==> src/rtl/apb_cfg_master.sv <==
// APB master for the configuration register block: turns a valid/ready command
// into one APB SETUP/ACCESS transfer, with a pready timeout and a one-cycle response pulse.
module apb_cfg_master #(
    parameter int ADDR_W  = 16,
    parameter int DATA_W  = 32,
    parameter int TIMEOUT = 16
) (
    input  logic              pclk,
    input  logic              prstn,
    input  logic              cmd_valid,
    output logic              cmd_ready,
    input  logic              cmd_write,
    input  logic [ADDR_W-1:0] cmd_addr,
    input  logic [DATA_W-1:0] cmd_wdata,
    output logic              rsp_valid,
    output logic [DATA_W-1:0] rsp_rdata,
    output logic              rsp_err,
    output logic [ADDR_W-1:0] paddr,
    output logic              psel,
    output logic              penable,
    output logic              pwrite,
    output logic [DATA_W-1:0] pwdata,
    input  logic [DATA_W-1:0] prdata,
    input  logic              pready,
    output logic              cfg_mode
);

    typedef enum logic [1:0] {IDLE, SETUP, ACCESS} state_t;

    // Index of the last ACCESS cycle allowed before the transfer is abandoned.
    localparam logic [7:0] CNT_LAST = 8'(TIMEOUT - 1);

    state_t            state_q, state_d;
    logic [7:0]        cnt_q, cnt_d;
    logic              psel_q, psel_d;
    logic              penable_q, penable_d;
    logic              pwrite_q, pwrite_d;
    logic [ADDR_W-1:0] paddr_q, paddr_d;
    logic [DATA_W-1:0] pwdata_q, pwdata_d;
    logic              rsp_valid_q, rsp_valid_d;
    logic              rsp_err_q, rsp_err_d;
    logic [DATA_W-1:0] rsp_rdata_q, rsp_rdata_d;

    always_comb begin
        // NOTE: every signal gets a default before the case so no path leaves one unassigned (no latches).
        state_d     = state_q;
        cnt_d       = cnt_q;
        psel_d      = psel_q;
        penable_d   = penable_q;
        pwrite_d    = pwrite_q;
        paddr_d     = paddr_q;
        pwdata_d    = pwdata_q;
        rsp_valid_d = 1'b0;
        rsp_err_d   = 1'b0;
        rsp_rdata_d = rsp_rdata_q;

        case (state_q)
            IDLE: begin
                if (cmd_valid) begin
                    state_d  = SETUP;
                    psel_d   = 1'b1;
                    pwrite_d = cmd_write;
                    paddr_d  = cmd_addr;
                    pwdata_d = cmd_wdata;
                end
            end
            SETUP: begin
                state_d   = ACCESS;
                penable_d = 1'b1;
                cnt_d     = 8'd0;
            end
            ACCESS: begin
                // pready wins over a timeout landing in the same cycle.
                if (pready) begin
                    state_d     = IDLE;
                    psel_d      = 1'b0;
                    penable_d   = 1'b0;
                    rsp_valid_d = 1'b1;
                    rsp_rdata_d = pwrite_q ? '0 : prdata;
                end else if (cnt_q == CNT_LAST) begin
                    state_d     = IDLE;
                    psel_d      = 1'b0;
                    penable_d   = 1'b0;
                    rsp_valid_d = 1'b1;
                    rsp_err_d   = 1'b1;
                    rsp_rdata_d = '0;
                end else begin
                    cnt_d = cnt_q + 8'd1;
                end
            end
            default: begin
                state_d   = IDLE;
                psel_d    = 1'b0;
                penable_d = 1'b0;
            end
        endcase
    end

    // NOTE: state registers use non-blocking assignments so all flops update from the same pre-edge values.
    always_ff @(posedge pclk or negedge prstn) begin
        if (!prstn) begin
            state_q     <= IDLE;
            cnt_q       <= 8'd0;
            psel_q      <= 1'b0;
            penable_q   <= 1'b0;
            pwrite_q    <= 1'b0;
            paddr_q     <= '0;
            pwdata_q    <= '0;
            rsp_valid_q <= 1'b0;
            rsp_err_q   <= 1'b0;
            rsp_rdata_q <= '0;
        end else begin
            state_q     <= state_d;
            cnt_q       <= cnt_d;
            psel_q      <= psel_d;
            penable_q   <= penable_d;
            pwrite_q    <= pwrite_d;
            paddr_q     <= paddr_d;
            pwdata_q    <= pwdata_d;
            rsp_valid_q <= rsp_valid_d;
            rsp_err_q   <= rsp_err_d;
            rsp_rdata_q <= rsp_rdata_d;
        end
    end

    assign cmd_ready = (state_q == IDLE);
    assign psel      = psel_q;
    assign cfg_mode  = psel_q;
    assign penable   = penable_q;
    assign pwrite    = pwrite_q;
    assign paddr     = paddr_q;
    assign pwdata    = pwdata_q;
    assign rsp_valid = rsp_valid_q;
    assign rsp_err   = rsp_err_q;
    assign rsp_rdata = rsp_rdata_q;

endmodule
==> config.mk <==
export PLATFORM = asap7
export DESIGN_NAME = apb_cfg_master
export DESIGN_NICKNAME = d
export VERILOG_FILES = /design/src/rtl/apb_cfg_master.sv
export SDC_FILE = /design/constraint.sdc
export NUM_CORES = 1
export LEC_CHECK = 0
export ABC_AREA = 1
export BUFFER_PORTS_ARGS = -buffer_cell BUFx2_ASAP7_75t_R
export CAP_MARGIN = 20
export CORE_ASPECT_RATIO = 0.6
export CORE_MARGIN = 2.5
export CORE_UTILIZATION = 40
export CORNER = BC
export DETAILED_ROUTE_END_ITERATION = 8
export PLACE_DENSITY = 0.69
export SLEW_MARGIN = 0
export SYNTH_ARGS = -nofsm -noshare
export SYNTH_HDL_FRONTEND = slang
export SYNTH_SLANG_ARGS = --single-unit
==> constraint.sdc <==
# times in ps, capacitances in fF
create_clock -name pclk -period 440 [get_ports pclk]
set_input_delay 88 -clock pclk [delete_from_list [all_inputs] [get_ports pclk]]
set_output_delay 88 -clock pclk [all_outputs]
set_load 0.5 [all_outputs]
==> asap7_excerpts/config.mk <==
# Some lines of asap7/config.mk
# A value set with ?= is a default, which the design's own settings replace.
export DONT_USE_CELLS          = *x1p*_ASAP7* *xp*_ASAP7*
export DONT_USE_CELLS          += SDF* ICG*
export IO_PLACER_H             ?= M4
export IO_PLACER_V             ?= M5
export PLACE_DENSITY ?= 0.60
export MIN_ROUTING_LAYER       ?= M2
export MIN_CLK_ROUTING_LAYER   ?= M4
export MAX_ROUTING_LAYER       ?= M7
==> asap7_excerpts/tech.lef <==
# Some lines of asap7/lef/asap7_tech_1x_201209.lef
LAYER M1
  TYPE ROUTING ;
  DIRECTION VERTICAL ;
  PITCH 0.036 ;
  WIDTH 0.018 ;
END M1
LAYER M2
  TYPE ROUTING ;
  DIRECTION HORIZONTAL ;
  WIDTH 0.018 ;
  PITCH 0.045 0.036 ;
END M2
LAYER M3
  TYPE ROUTING ;
  DIRECTION VERTICAL ;
  PITCH 0.036 ;
  WIDTH 0.018 ;
END M3
LAYER M4
  TYPE ROUTING ;
  DIRECTION HORIZONTAL ;
  PITCH 0.048 ;
  WIDTH 0.024 ;
END M4
LAYER M5
  TYPE ROUTING ;
  DIRECTION VERTICAL ;
  PITCH 0.048 ;
  WIDTH 0.024 ;
END M5
LAYER M6
  TYPE ROUTING ;
  DIRECTION HORIZONTAL ;
  PITCH 0.064 ;
  WIDTH 0.032 ;
END M6
LAYER M7
  TYPE ROUTING ;
  DIRECTION VERTICAL ;
  PITCH 0.064 ;
  WIDTH 0.032 ;
  TYPE ROUTING ;
  DIRECTION VERTICAL ;
END M7
# Some lines of asap7/lef/asap7sc7p5t_28_R_1x_220121a.lef
SITE asap7sc7p5t
  CLASS CORE ;
  SIZE 0.054 BY 0.270 ;
END asap7sc7p5t
==> asap7_excerpts/setRC.tcl <==
# Some lines of asap7/setRC.tcl
# Resistance in kohm and capacitance in fF, per um of wire. Final timing uses extracted values instead.
set_layer_rc -layer M2 -resistance 4.62311E-02 -capacitance 1.84542E-01
set_layer_rc -layer M3 -resistance 3.63251E-02 -capacitance 1.53955E-01
set_layer_rc -layer M4 -resistance 2.03083E-02 -capacitance 1.89434E-01
set_layer_rc -layer M5 -resistance 1.93005E-02 -capacitance 1.71593E-01
set_layer_rc -layer M6 -resistance 1.18619E-02 -capacitance 1.76146E-01
set_layer_rc -layer M7 -resistance 1.25311E-02 -capacitance 1.47030E-01
set_wire_rc -signal -resistance 3.23151E-02 -capacitance 1.73323E-01
set_wire_rc -clock -resistance 5.13971E-02 -capacitance 1.44549E-01
==> asap7_excerpts/cells.lib <==
/* Excerpt of the cell library that the flow read, with its values unchanged. Cells: for some kinds
   of gate, the type with the most total area after synthesis of the first run. Some cells of the
   worst setup path after synthesis of the first run are included. Delay tables are given for some
   arcs of that path, cut to the rows and columns near its slews and loads. Of an arc's conditions,
   only those that set its delay on the path are kept. All files have the units and conditions of
   the first. Everything else is left out. */
/* asap7/lib/NLDM/asap7sc7p5t_AO_RVT_FF_nldm_211120.lib.gz */
library (asap7sc7p5t_AO_RVT_FF_nldm_211120) {
  delay_model : table_lookup;
  capacitive_load_unit (1,ff);
  leakage_power_unit : "1pW";
  time_unit : "1ps";
  voltage_unit : "1V";
  input_threshold_pct_fall : 50;
  input_threshold_pct_rise : 50;
  nom_temperature : 0;
  nom_voltage : 0.77;
  output_threshold_pct_fall : 50;
  output_threshold_pct_rise : 50;
  slew_lower_threshold_pct_fall : 10;
  slew_lower_threshold_pct_rise : 10;
  slew_upper_threshold_pct_fall : 90;
  slew_upper_threshold_pct_rise : 90;
  operating_conditions (PVT_0P77V_0C) {
    process : 1;
    temperature : 0;
    voltage : 0.77;
  }
  lu_table_template (delay_template_7x7_x1) {
    variable_1 : input_net_transition;
    variable_2 : total_output_net_capacitance;
  }
  cell (AOI21x1_ASAP7_75t_R) {
    area : 0.11664;
    pin (Y) {
      direction : output;
      function : "(!A1 * !B) + (!A2 * !B)";
      timing () {
        related_pin : "B";
        timing_sense : negative_unate;
        timing_type : combinational;
        when : "(A1 * !A2)";
        cell_fall (delay_template_7x7_x1) {
          index_1 ("10, 20");
          index_2 ("2.88, 5.76, 11.52");
          values ( \
            "10.7903, 15.9704, 26.0171", \
            "13.6661, 19.081, 29.1646" \
          );
        }
      }
    }
    pin (A1) {
      direction : input;
      capacitance : 1.23979;
    }
    pin (A2) {
      direction : input;
      capacitance : 1.08977;
    }
    pin (B) {
      direction : input;
      capacitance : 1.24162;
    }
  }
}
/* asap7/lib/NLDM/asap7sc7p5t_INVBUF_RVT_FF_nldm_220122.lib.gz */
library (asap7sc7p5t_INVBUF_RVT_FF_nldm_211120) {
  lu_table_template (delay_template_7x7_x1) {
    variable_1 : input_net_transition;
    variable_2 : total_output_net_capacitance;
  }
  cell (INVx1_ASAP7_75t_R) {
    area : 0.04374;
    leakage_power () {
      value : 32.6162;
    }
    pin (Y) {
      direction : output;
      function : "!A";
      timing () {
        related_pin : "A";
        timing_sense : negative_unate;
        timing_type : combinational;
        cell_fall (delay_template_7x7_x1) {
          index_1 ("5, 10, 20");
          index_2 ("2.88, 5.76");
          values ( \
            "9.72935, 16.3992", \
            "11.3697, 17.9746", \
            "14.3589, 21.2492" \
          );
        }
      }
    }
    pin (A) {
      direction : input;
      capacitance : 0.683716;
    }
  }
}
/* asap7/lib/NLDM/asap7sc7p5t_SIMPLE_RVT_FF_nldm_211120.lib.gz */
library (asap7sc7p5t_SIMPLE_RVT_FF_nldm_250407) {
  lu_table_template (delay_template_7x7) {
    variable_1 : input_net_transition;
    variable_2 : total_output_net_capacitance;
  }
  cell (NAND2x1_ASAP7_75t_R) {
    area : 0.08748;
    pin (Y) {
      direction : output;
      function : "(!A) + (!B)";
      timing () {
        related_pin : "A";
        timing_sense : negative_unate;
        timing_type : combinational;
        cell_rise (delay_template_7x7) {
          index_1 ("20, 40");
          index_2 ("0.72, 1.44");
          values ( \
            "12.2943, 14.6909", \
            "16.4925, 19.5726" \
          );
        }
      }
      timing () {
        related_pin : "B";
        timing_sense : negative_unate;
        timing_type : combinational;
        cell_fall (delay_template_7x7) {
          index_1 ("20, 40");
          index_2 ("1.44, 2.88");
          values ( \
            "9.95867, 13.8238", \
            "12.2779, 17.3905" \
          );
        }
      }
    }
    pin (A) {
      direction : input;
      capacitance : 1.07898;
    }
    pin (B) {
      direction : input;
      capacitance : 1.08055;
    }
  }
  cell (NAND2x2_ASAP7_75t_R) {
    area : 0.1458;
    pin (Y) {
      direction : output;
      function : "(!A) + (!B)";
      timing () {
        related_pin : "A";
        timing_sense : negative_unate;
        timing_type : combinational;
        cell_rise (delay_template_7x7) {
          index_1 ("5, 10, 20");
          index_2 ("1.44, 2.88");
          values ( \
            "7.70223, 9.71987", \
            "9.34862, 11.3785", \
            "12.2252, 14.6549" \
          );
        }
      }
    }
    pin (A) {
      direction : input;
      capacitance : 2.09909;
    }
    pin (B) {
      direction : input;
      capacitance : 2.22176;
    }
  }
  cell (NOR2x1_ASAP7_75t_R) {
    area : 0.08748;
    cell_leakage_power : 45.8729;
    leakage_power () {
      value : 45.8729;
    }
    pin (Y) {
      direction : output;
      function : "(!A * !B)";
      timing () {
        related_pin : "B";
        timing_sense : negative_unate;
        timing_type : combinational;
        cell_rise (delay_template_7x7) {
          index_1 ("10, 20, 40");
          index_2 ("2.88, 5.76");
          values ( \
            "13.2457, 20.7021", \
            "16.3684, 23.8618", \
            "20.9371, 30.0901" \
          );
        }
      }
    }
    pin (A) {
      direction : input;
      capacitance : 1.08944;
    }
    pin (B) {
      direction : input;
      capacitance : 1.10419;
    }
  }
}
/* asap7/lib/NLDM/asap7sc7p5t_SEQ_RVT_FF_nldm_220123.lib */
library (asap7sc7p5t_SEQ_RVT_FF_nldm_220123) {
  cell (DFFASRHQNx1_ASAP7_75t_R) {
    area : 0.37908;
    leakage_power () {
      value : 190.671;
    }
    pin (QN) {
      direction : output;
      function : "IQN";
    }
    pin (CLK) {
      direction : input;
      capacitance : 0.503152;
    }
    pin (D) {
      direction : input;
      capacitance : 0.623429;
    }
    pin (RESETN) {
      direction : input;
      capacitance : 0.802909;
    }
    pin (SETN) {
      direction : input;
      capacitance : 1.16446;
    }
    ff (IQN,IQNN) {
      clear : "!SETN";
      clocked_on : "CLK";
      next_state : "!D";
      preset : "!RESETN";
    }
  }
}
Word-level counts from Yosys, hierarchy flattened
Index checks and enable logic that the tools add are counted.
{ "totals": {"in_bits": 85, "reg_bits": 95, "word_cells": 49} }
{ "classes": {"add_sub_neg": 1, "n_eq_ne": 7, "n_bitwise": 2, "mux": 20, "n_reduce_logical": 9} }
{ "ops": {"columns": ["op", "n"], "rows": [
  ["32-bit 2-to-1 mux", 3],
  ["8-bit 2-to-1 mux", 2],
  ["8-bit one-hot mux with 2 select lines", 1],
  ["8-bit by 1-bit adder with 8-bit output (second input constant)", 1],
  ["8-bit by 4-bit == test with 1-bit output (second input constant)", 1],
  ["1-bit 2-to-1 mux", 8],
  ["2-bit AND reduction", 4],
  ["2-bit 2-to-1 mux", 3],
  ["2-bit inequality test (second input constant)", 3],
  ["1-bit one-hot mux with 3 select lines", 2],
  ["2-bit one-hot mux with 3 select lines", 1],
  ["3-bit AND reduction", 2],
  ["2-bit nonzero test", 2],
  ["3-bit inequality test (second input constant)", 1],
  ["2-bit by 1-bit == test with 1-bit output (second input constant)", 1],
  ["2-bit == test (second input constant)", 1],
  ["2-bit zero test", 1],
  ["1-bit inverter", 2]
]} }

Logic depth before layout (Yosys ltp)
Gate-level depths: netlist of the first run.
{ "depth": {"word_depth": 4, "depth_mapped": 9} }

Least setup slack after synthesis of the first run
Ideal clock, no wire load.
{ "synth_path": {"path_type": "in2reg", "startpoint": "in pready", "endpoint": "reg cnt_q[3]", "t_required_ps": 425.0, "setup_time_ps": 15.0, "path_stages": 6, "arrival_ps": 176.9, "setup_slack_ps": 248.2, "cell_sequence": "INVx1 > NAND2x1 > AOI21x1 > NOR2x1 > NAND2x1 > NAND2x2"} }
{ "synth_between": {"elab_chain_cells": 2} }
{ "synth_rtl": {"columns": ["item", "line_no", "text"], "rows": [
  ["start: declaration", "24", "input logic pready,"],
  ["2-bit inequality test (no line)", null, null],
  ["3-bit AND reduction (no line)", null, null],
  ["end signal: assignment", "114", "cnt_q <= cnt_d;"],
  ["end: declaration", "34", "logic [7:0] cnt_q, cnt_d;"]
]} }
No other way between the ends.
A chain may end at the register's enable or synchronous reset.

Final worst setup path of the first run
{ "layout_path": {"startpoint": "reg pwrite_q, in the netlist pwrite", "endpoint": "out pwrite"} }
{ "layout_rtl": {"columns": ["item", "line_no", "text"], "rows": [
  ["start: declaration", "37", "logic pwrite_q, pwrite_d;"],
  ["start signal: assignment", "117", "pwrite_q <= pwrite_d;"],
  ["end: declaration", "21", "output logic pwrite,"]
]} }
No word-level cell between the ends.

The excerpt's cells in the synthesized netlist of the first run
{ "synth_cell_usage": {"columns": ["cell", "n", "area_um2"], "rows": [
  ["DFFASRHQNx1", 95, 36.013],
  ["INVx1", 127, 5.555],
  ["NOR2x1", 58, 5.074],
  ["NAND2x2", 6, 0.875],
  ["NAND2x1", 6, 0.525],
  ["AOI21x1", 3, 0.350],
  ["other types (17)", 176, 18.312],
  ["total", 471, 66.704]
]} }

Slew, load and delay along the worst setup path after synthesis of the first run
Ideal clock, no wire load.
{ "synth_launch": {"path_type": "in2reg", "port_arrival_ps": 88.0} }
{ "synth_path_arcs": {"columns": ["cell", "pins", "edge_in_out", "in_slew_ps", "fanout", "output_load_fF", "cell_delay_ps"], "rows": [
  ["INVx1", "A -> Y", "rise -> fall", 0.0, 6, 4.00, 10.7],
  ["NAND2x1", "A -> Y", "fall -> rise", 20.4, 1, 1.24, 14.1],
  ["AOI21x1", "B -> Y", "rise -> fall", 15.5, 4, 4.37, 15.1],
  ["NOR2x1", "B -> Y", "fall -> rise", 25.2, 5, 5.41, 24.5],
  ["NAND2x1", "B -> Y", "rise -> fall", 36.9, 1, 2.04, 13.9],
  ["NAND2x2", "A -> Y", "fall -> rise", 18.4, 1, 0.62, 10.4]
]} }
{ "synth_path_end": {"arrival_ps": 176.9, "t_required_ps": 425.0, "setup_slack_ps": 248.2} }

==> impl_metrics.ini, run 1 <==
[setup_path]
cp_cell_sequence = INVx1 > BUFx3 > BUFx2
worst_ep_arrival_time_ps = 171
crit_type = reg2out
crit_slowest_cell = DFFASRHQNx1
startpoint_type = register
critical-path-top-delay-family = buffers and inverters
worst_ep_required_time_ps = 352
crit_buf_inv = 3
cp_max_fo = 33
endpoint_kind = output port
cpPeakStageDelay_ps = 48

[timing]
finalHoldViolCount = 0
max_slew_margin_pct = 46.5
rsz0062_at_grt = false
fmax_mhz = 3860
fin_setup_tns_ps = 0
tightest_slew_ps = 171
layout_min_cycle_time_ps = 259
setup_viol = 0
skew_ps = 3.43
slew_violations = 0
finalCritPeriodShare_pct = 58.9

[pwr]
power.total_mw = 1.46
p_per_area_mw_per_mm2 = 17100
cellLeakagePower_nw = 35.1
irDropWorstVdd_uv = 5460

[yosys]
ys_ff_latch = 95
yosysMostFrequentCell = INVx1
synth_cell_type_count = 23
syn_area_per_cell_um2 = 0.142
synth_cells = 471
synthTopCellsByArea = DFFASRHQNx1 (54%), INVx1 (8.3%), NOR2x1 (7.6%)
ys_top_cells_by_count = INVx1 (127), DFFASRHQNx1 (95), NOR2x1 (58)
yosys.area.top_type_share_pct = 54.0
synth_ff_type = DFFASRHQNx1
ys_seq_area_share_pct = 54.0
ys_warn_count = 1
yosysTopAreaCell = DFFASRHQNx1
synthesis.area_um2 = 66.7
synth-async-reset-ratio_pct = 100

[clocking]
hold_buffers = 0
clk_pin_slew_ps = 22
cts.htree.levels = 3
cts_buffer_depth = 2
post-cts-setup-buffers = 0
ctsResizeCount = 0
root_buffer = BUFx4
tritoncts = built
clk_latency_ps = 49
cts_inserted_buffers = 9
cts_sinks = 95

[floorplanning]
die_w_um = 21.7
start_util_pct = 41.3
core_area_um2 = 162
chipHeight_um = 15.0
boundaryPins = 172
rows = 36
die-area_um2 = 325

[grt]
grt.overflow.total = 0
grt_use_m3_pct = 9.76
grt_start_max_net_pins = 71
grt_pass1_wl_um = 2580
grt_pass1_vias = 4545
use_m4_pct = 5.36
grtUsagem2_pct = 12.9
top_usage_layer = M2
grt_usage_pct = 6.21

[drt]
vias = 4707
ant_nets = 0
drtIter0Drc = 165
wl_m4_um = 287
routed_wl_um = 1670
vias_per_cell = 5.87
wl_m2_um = 598
drc = 0
first_pass_iters = 3
route.m3.wl_um = 641
post_drt_wl_per_cell_um = 2.08

[finish]
area_delta_synth_final_pct = 27.7
layout-drive-gt1-share_pct = 29.0
fill_cells = 870
final_area_um2 = 85.2
num-nets-final = 811
antenna_cells = 0

[placed_design]
place_area_um2 = 83.3
io_buffers = 171
dp_hpwl_um = 1350
gp_congestion = 0.553

[job]
drv_cap = 0

[worst_hold_path]
min_path_type = reg2reg

[outcome]
outcome = completed
-- power breakdown --
part           switching, mW  leakage [nW]  internal, mW
sequential             0.122          10.6         0.513
clock                  0.115          1.27        0.0729
combinational          0.316          23.2         0.317
total                  0.553          35.1         0.903
-- state kept, by name, indices dropped and copies added, names as in the netlist --
name and flops:
pwdata 32, rsp_rdata 32, paddr 16, cnt_q 8
state_q 2, cfg_mode 1, penable 1, pwrite 1
rsp_err 1, rsp_valid 1
-- final timing paths --
check | from | endpoint | slack (ps) | depth (start not counted)
worst max register to register | state_q[1]$_DFFE_PN0P_ | pwdata[24]$_DFFE_PN0P_ | 201 | 4
worst min-delay path | rsp_rdata[13]$_DFFE_PN0P_ | rsp_rdata[13]$_DFFE_PN0P_ | 38 | 1
min in group asynchronous | prstn | rsp_rdata[16]$_DFFE_PN0P_ | 47 | 1
max in group asynchronous | prstn | rsp_rdata[2]$_DFFE_PN0P_ | 293 | 2
worst min register to register | rsp_rdata[13]$_DFFE_PN0P_ | rsp_rdata[13]$_DFFE_PN0P_ | 38 | 1
worst max-delay path | pwrite$_DFFE_PN0P_ | pwrite | 181 | 3
-- worst register-to-register path: stages, from the launching register on --
cell	delay, ps
DFFASRHQNx1	61
AND3x2	80
BUFx6f	53
NOR2x1	23
AO21x1	18
-- routing by layer --
| layer | up-vias | share of wire, % |
|---|---|---|
| M2 | 2427 | 36 |
| M3 | 340 | 38 |
| M1 | 1849 | - |
| M5 | 0 | 8.3 |
| M7 | - | 0 |
| M6 | 0 | 0 |
| M4 | 91 | 17 |
-- stage by stage --
| stage | util (%) | std cells | worst slack (ps) | hold slack, ps |
|---|---|---|---|---|
| finish | 52.7 | 802 | 181 | 37.9 |
| global route | 52.7 | 802 | 176 | 38.9 |
| CTS | 52.7 | 802 | 186 | 38.2 |
| detailed placement | 51.6 | 787 | 148 | 38.0 |
| global placement | 51.6 | 787 | 151 | 37.8 |
| floorplan | - | 565 | 248 | 36.9 |
-- cell usage in the layout (no fill, tap or decap), types with 4 or more instances in the layout --
cell type,instances
OR4x1,33
NOR2x1,58
NAND3x1,5
NOR2x2,4
AO21x1,51
NAND2x1,6
BUFx2,171
DFFASRHQNx1,95
INVx3,4
TIEHIx1,95
NAND2x2,6
OAI21x1,39
BUFx4,9
INVx1,127
-- layout make-up --
cell class	instances	area [um^2]	share of cell area [%]
tap	72	2.10	2.47
clock inverter	5	0.671	0.788
clock buffer	10	1.15	1.35
tie	95	4.16	4.88
sequential	95	36.0	42.3
timing repair buffer	176	13.0	15.3
multi-input combinational	220	22.4	26.2
inverter	129	5.70	6.69
-- cells by family after synthesis --
family,share of synthesized area (%)
xor+xnor,0.721
flops,54.0
other cells,0.0656
simple gates,18.0
compound gates,14.8
buf+inv,12.5
Power figures use the tool's default switching activity.
==> run 2: changes to the inputs <==
==> constraint.sdc (replaced) <==
# times in ps, capacitances in fF
create_clock -name pclk -period 240 [get_ports pclk]
set_input_delay 48 -clock pclk [delete_from_list [all_inputs] [get_ports pclk]]
set_output_delay 48 -clock pclk [all_outputs]
set_load 0.5 [all_outputs]
==> impl_metrics.ini, run 2 (same netlist as run 1, synthesis figures left out) <==
[setup_path]
endpoint_kind = output port
crit_buf_inv = 2
worst_ep_required_time_ps = 192
rrSetupSlack_ps = 29
startpoint_type = register
crit_type = reg2out
critical-path-top-delay-family = buffers and inverters
crit_slowest_cell = DFFASRHQNx1
cp_cell_sequence = INVx1 > BUFx2
cp_max_fo = 18
cpPeakStageDelay_ps = 47
worst_ep_arrival_time_ps = 173

[pwr]
p_per_area_mw_per_mm2 = 31700
irDropWorstVdd_uv = 11100
swShare_pct = 37.7
cellLeakagePower_nw = 36.2
power.total_mw = 2.73
p_int_mw = 1.70
power.net_switching_mw = 1.03
power_frac_seq_pct = 42.9
clkPwrFrac_pct = 13.9
p_comb_share_pct = 43.2

[grt]
use_m4_pct = 4.69
grt_usage_pct = 6.27
grt_pass1_vias = 4634
grt_pass1_wl_um = 2610
top_usage_layer = M2
grt.overflow.total = 0
grt_start_max_net_pins = 34
grtUsagem2_pct = 13.6
grt_use_m3_pct = 9.94

[clocking]
cts_sinks = 95
hold_buffers = 0
post-cts-setup-buffers = 0
cts.htree.levels = 3
cts_inserted_buffers = 9
root_buffer = BUFx4
clk_pin_slew_ps = 22
clk_latency_ps = 49
tritoncts = built
ctsResizeCount = 0
cts_buffer_depth = 2

[finish]
final_area_um2 = 86.3
num-nets-final = 819
instances_no_fill = 811
area_delta_synth_final_pct = 29.4
antenna_cells = 0
final_common_cell = BUFx2
final_cell_mix = BUFx2 (172), INVx1 (127), DFFASRHQNx1 (95), TIEHIx1 (95), NOR2x1 (58)
fin_util_pct = 53.4
layout-drive-gt1-share_pct = 29.9

[drt]
drc = 0
drtIter0Drc = 209
vias = 4897
post_drt_wl_per_cell_um = 2.11
first_pass_iters = 4
routed_wl_um = 1710
vias_per_cell = 6.04
ant_nets = 0

[timing]
setup_viol = 0
fin_ws_ps = 19.3
layout_min_cycle_time_ps = 221
slew_violations = 0
tightest_slew_ps = 96.2
rsz0062_at_grt = false
skew_ps = 3.58
finalHoldViolCount = 0
max_slew_margin_pct = 69.9
fmax_mhz = 4530
finalCritPeriodShare_pct = 92.0
fin_setup_tns_ps = 0
whs_ps = 5.50

[floorplanning]
chipHeight_um = 15.0
start_util_pct = 41.3
boundaryPins = 172
core_area_um2 = 162
rows = 36
die-area_um2 = 325
die_w_um = 21.7

[placed_design]
dpl.cell_count = 795
gp_congestion = 0.542
dpl_worst_slack_ps = 35.8
io_buffers = 171
place_area_um2 = 84.3
dp_hpwl_um = 1400

[outcome]
outcome = completed

[job]
drv_cap = 0

[worst_hold_path]
min_path_type = in2async
run 2: cell count changes in the layout (fill, tap and decap cells not counted), sizes merged:
| cell | before | now |
|---|---|---|
| INV | 133 | 132 |
| BUF | 186 | 196 |
run 2: cell type report:
cell class / instances / area (um^2)
clock buffers: 12 / 1.46
clock inverters: 4 / 0.612
fillers: 861 / 75.3
inverters: 129 / 5.70
multi-input cells: 220 / 22.4
flip-flops and latches: 95 / 36.0
well taps: 72 / 2.10
tie cells: 95 / 4.16
repair buffers: 184 / 14.0
run 2: worst paths after layout:
kind / from / to / depth (start not counted)
worst max-delay path: pwrite$_DFFE_PN0P_ / pwrite / 2
worst min-delay path: prstn / rsp_rdata[16]$_DFFE_PN0P_ / 1
worst max register to register: cnt_q[0]$_DFFE_PN0P_ / rsp_rdata[21]$_DFFE_PN0P_ / 6
worst min register to register: rsp_rdata[4]$_DFFE_PN0P_ / rsp_rdata[4]$_DFFE_PN0P_ / 1
max in group asynchronous: prstn / state_q[1]$_DFFE_PN0P_ / 2
min in group pclk: cmd_wdata[8] / pwdata[8]$_DFFE_PN0P_ / 2
run 2: power groups by stage:
stage	registers, mW	logic (mW)	clock network, mW
after CTS	1.17	1.20	0.387
final	1.17	1.18	0.379
after global routing	1.19	1.26	0.404
after detailed placement	1.19	1.20	0
after floorplan	1.16	0.785	0
after global placement	1.18	1.19	0
run 2: per-layer routing:
layer / wire length (um) / vias up / part of all wire (%)
M1: - / 1866 / -
M2: 634 / 2557 / 37
M3: 659 / 369 / 39
M4: 275 / 105 / 16
M5: 139 / 0 / 8.1
M6: 0 / 0 / 0
M7: 0 / - / 0
==> run 3: changes to the inputs <==
--- a/config.mk
+++ b/config.mk
@@ -14,6 +14,7 @@
 export CORNER = BC
 export DETAILED_ROUTE_END_ITERATION = 8
 export PLACE_DENSITY = 0.69
+export REMOVE_ABC_BUFFERS = 1
 export SLEW_MARGIN = 0
 export SYNTH_ARGS = -nofsm -noshare
 export SYNTH_HDL_FRONTEND = slang
==> impl_metrics.ini, run 3 (same netlist as run 1, synthesis figures left out) <==
[floorplanning]
chipHeight_um = 15.0
boundaryPins = 172
rows = 36
start_util_pct = 41.3
core_area_um2 = 162
die_w_um = 21.7
die-area_um2 = 325

[timing]
tightest_slew_ps = 96.0
skew_ps = 3.98
max_slew_margin_pct = 70.0
layout_min_cycle_time_ps = 218
setup_viol = 0
fmax_mhz = 4580
rsz0062_at_grt = false
finalHoldViolCount = 0
finalCritPeriodShare_pct = 91.0
slew_violations = 0

[drt]
drc = 0
routed_wl_um = 1730
drtIter0Drc = 123
ant_nets = 0
vias_per_cell = 6.10
vias = 4937
post_drt_wl_per_cell_um = 2.14
first_pass_iters = 2

[outcome]
outcome = completed

[pwr]
irDropWorstVdd_uv = 10100
power.total_mw = 2.69
p_per_area_mw_per_mm2 = 31200
cellLeakagePower_nw = 35.7

[clocking]
tritoncts = built
cts.htree.levels = 3
root_buffer = BUFx4
clk_latency_ps = 50
cts_buffer_depth = 2
clk_pin_slew_ps = 23
ctsResizeCount = 0
cts_inserted_buffers = 9
cts_sinks = 95
post-cts-setup-buffers = 0
hold_buffers = 1

[grt]
grt.overflow.total = 0
grt_pass1_wl_um = 2680
grt_usage_pct = 6.40
grt_start_max_net_pins = 49
grt_pass1_vias = 4810

[finish]
multiInputGateArea_um2 = 22.4
antenna_cells = 0
fin_util_pct = 53.3
register_area_um2 = 36.0
num-nets-final = 819
final_common_cell = BUFx2
fill_cells = 855
final_cell_mix = BUFx2 (172), INVx1 (127), DFFASRHQNx1 (95), TIEHIx1 (95), NOR2x1 (58)
layout-drive-gt1-share_pct = 29.8
area_delta_synth_final_pct = 29.1

[setup_path]
startpoint_type = register
cp_cell_sequence = INVx1 > BUFx2
worst_ep_arrival_time_ps = 170
crit_type = reg2out
crit_buf_inv = 2
cp_max_fo = 18
critical-path-top-delay-family = buffers and inverters
cpPeakStageDelay_ps = 47
worst_ep_required_time_ps = 192
crit_slowest_cell = DFFASRHQNx1
endpoint_kind = output port

[worst_hold_path]
min_path_type = in2async

[placed_design]
gp_congestion = 0.537
dp_hpwl_um = 1420
io_buffers = 171

[job]
drv_cap = 0
==> run 3: changes by cell type in the layout (fill, tap and decap cells not counted) <==
cell / delta
INVx4: +1
BUFx12: -1
CKINVDCx5p33: +1
INVx3: +1
BUFx6f: -3
INVx5: -2
BUFx3: +2
==> run 3: path summary, 6_finish.rpt <==
| path | startpoint | to | depth (start not counted) | slack, ps |
|---|---|---|---|---|
| worst max-delay path | pwrite$_DFFE_PN0P_ | pwrite | 2 | 22 |
| worst min-delay path | prstn | rsp_rdata[1]$_DFFE_PN0P_ | 2 | 4 |
| worst max register to register | cnt_q[0]$_DFFE_PN0P_ | rsp_rdata[20]$_DFFE_PN0P_ | 6 | 29 |
| worst min register to register | rsp_rdata[19]$_DFFE_PN0P_ | rsp_rdata[19]$_DFFE_PN0P_ | 1 | 38 |
| max in group asynchronous | prstn | paddr[5]$_DFFE_PN0P_ | 3 | 175 |
| min in group pclk | cmd_wdata[22] | pwdata[22]$_DFFE_PN0P_ | 2 | 8 |
==> run 3: final cells by class <==
type | count | area share (%)
clock buffer | 10 | 1.34
clock inverter | 5 | 1.03
inverter | 129 | 6.62
multi-input combinational | 220 | 26.0
sequential | 95 | 41.8
tap | 72 | 2.44
tie | 95 | 4.82
timing repair buffer | 184 | 16.0
==> run 3: worst reg2reg max path, stage by stage (launching register included) <==
cell and delay [ps]:
DFFASRHQNx1 61, NOR2x2 25, NAND2x2 21, NOR2x1 12
OA21x2 32, BUFx3 33, OAI21x1 12
==> run 3: per-layer routing <==
layer  wire length, um  global-route usage [%]  share of wire [%]
M7                   0                       0                  0
M6                   0                       0                  0
M5                 139                    2.99                8.0
M4                 261                    4.36                 15
M3                 700                    10.6                 40
M2                 631                    13.9                 36
==> run 3: power breakdown <==
group | internal (mW) | leakage, nW | switching [mW] | total, mW
clock network | 0.134 | 1.28 | 0.214 | 0.348
registers | 0.940 | 10.6 | 0.227 | 1.17
logic | 0.589 | 23.8 | 0.587 | 1.18
==> run 3: through the flow <==
stage	TNS (ps)	hold WS, ps	area, um^2	std cells	worst slack (ps)
finish	0	3.74	86.1	810	21.6
detailed placement	0	38.2	84.0	794	36.3
global placement	0	37.9	84.0	794	39.7
global route	0	0.972	86.1	810	10.3
floorplan	-6303	31.1	68.2	539	-124
CTS	0	2.80	86.1	810	20.2
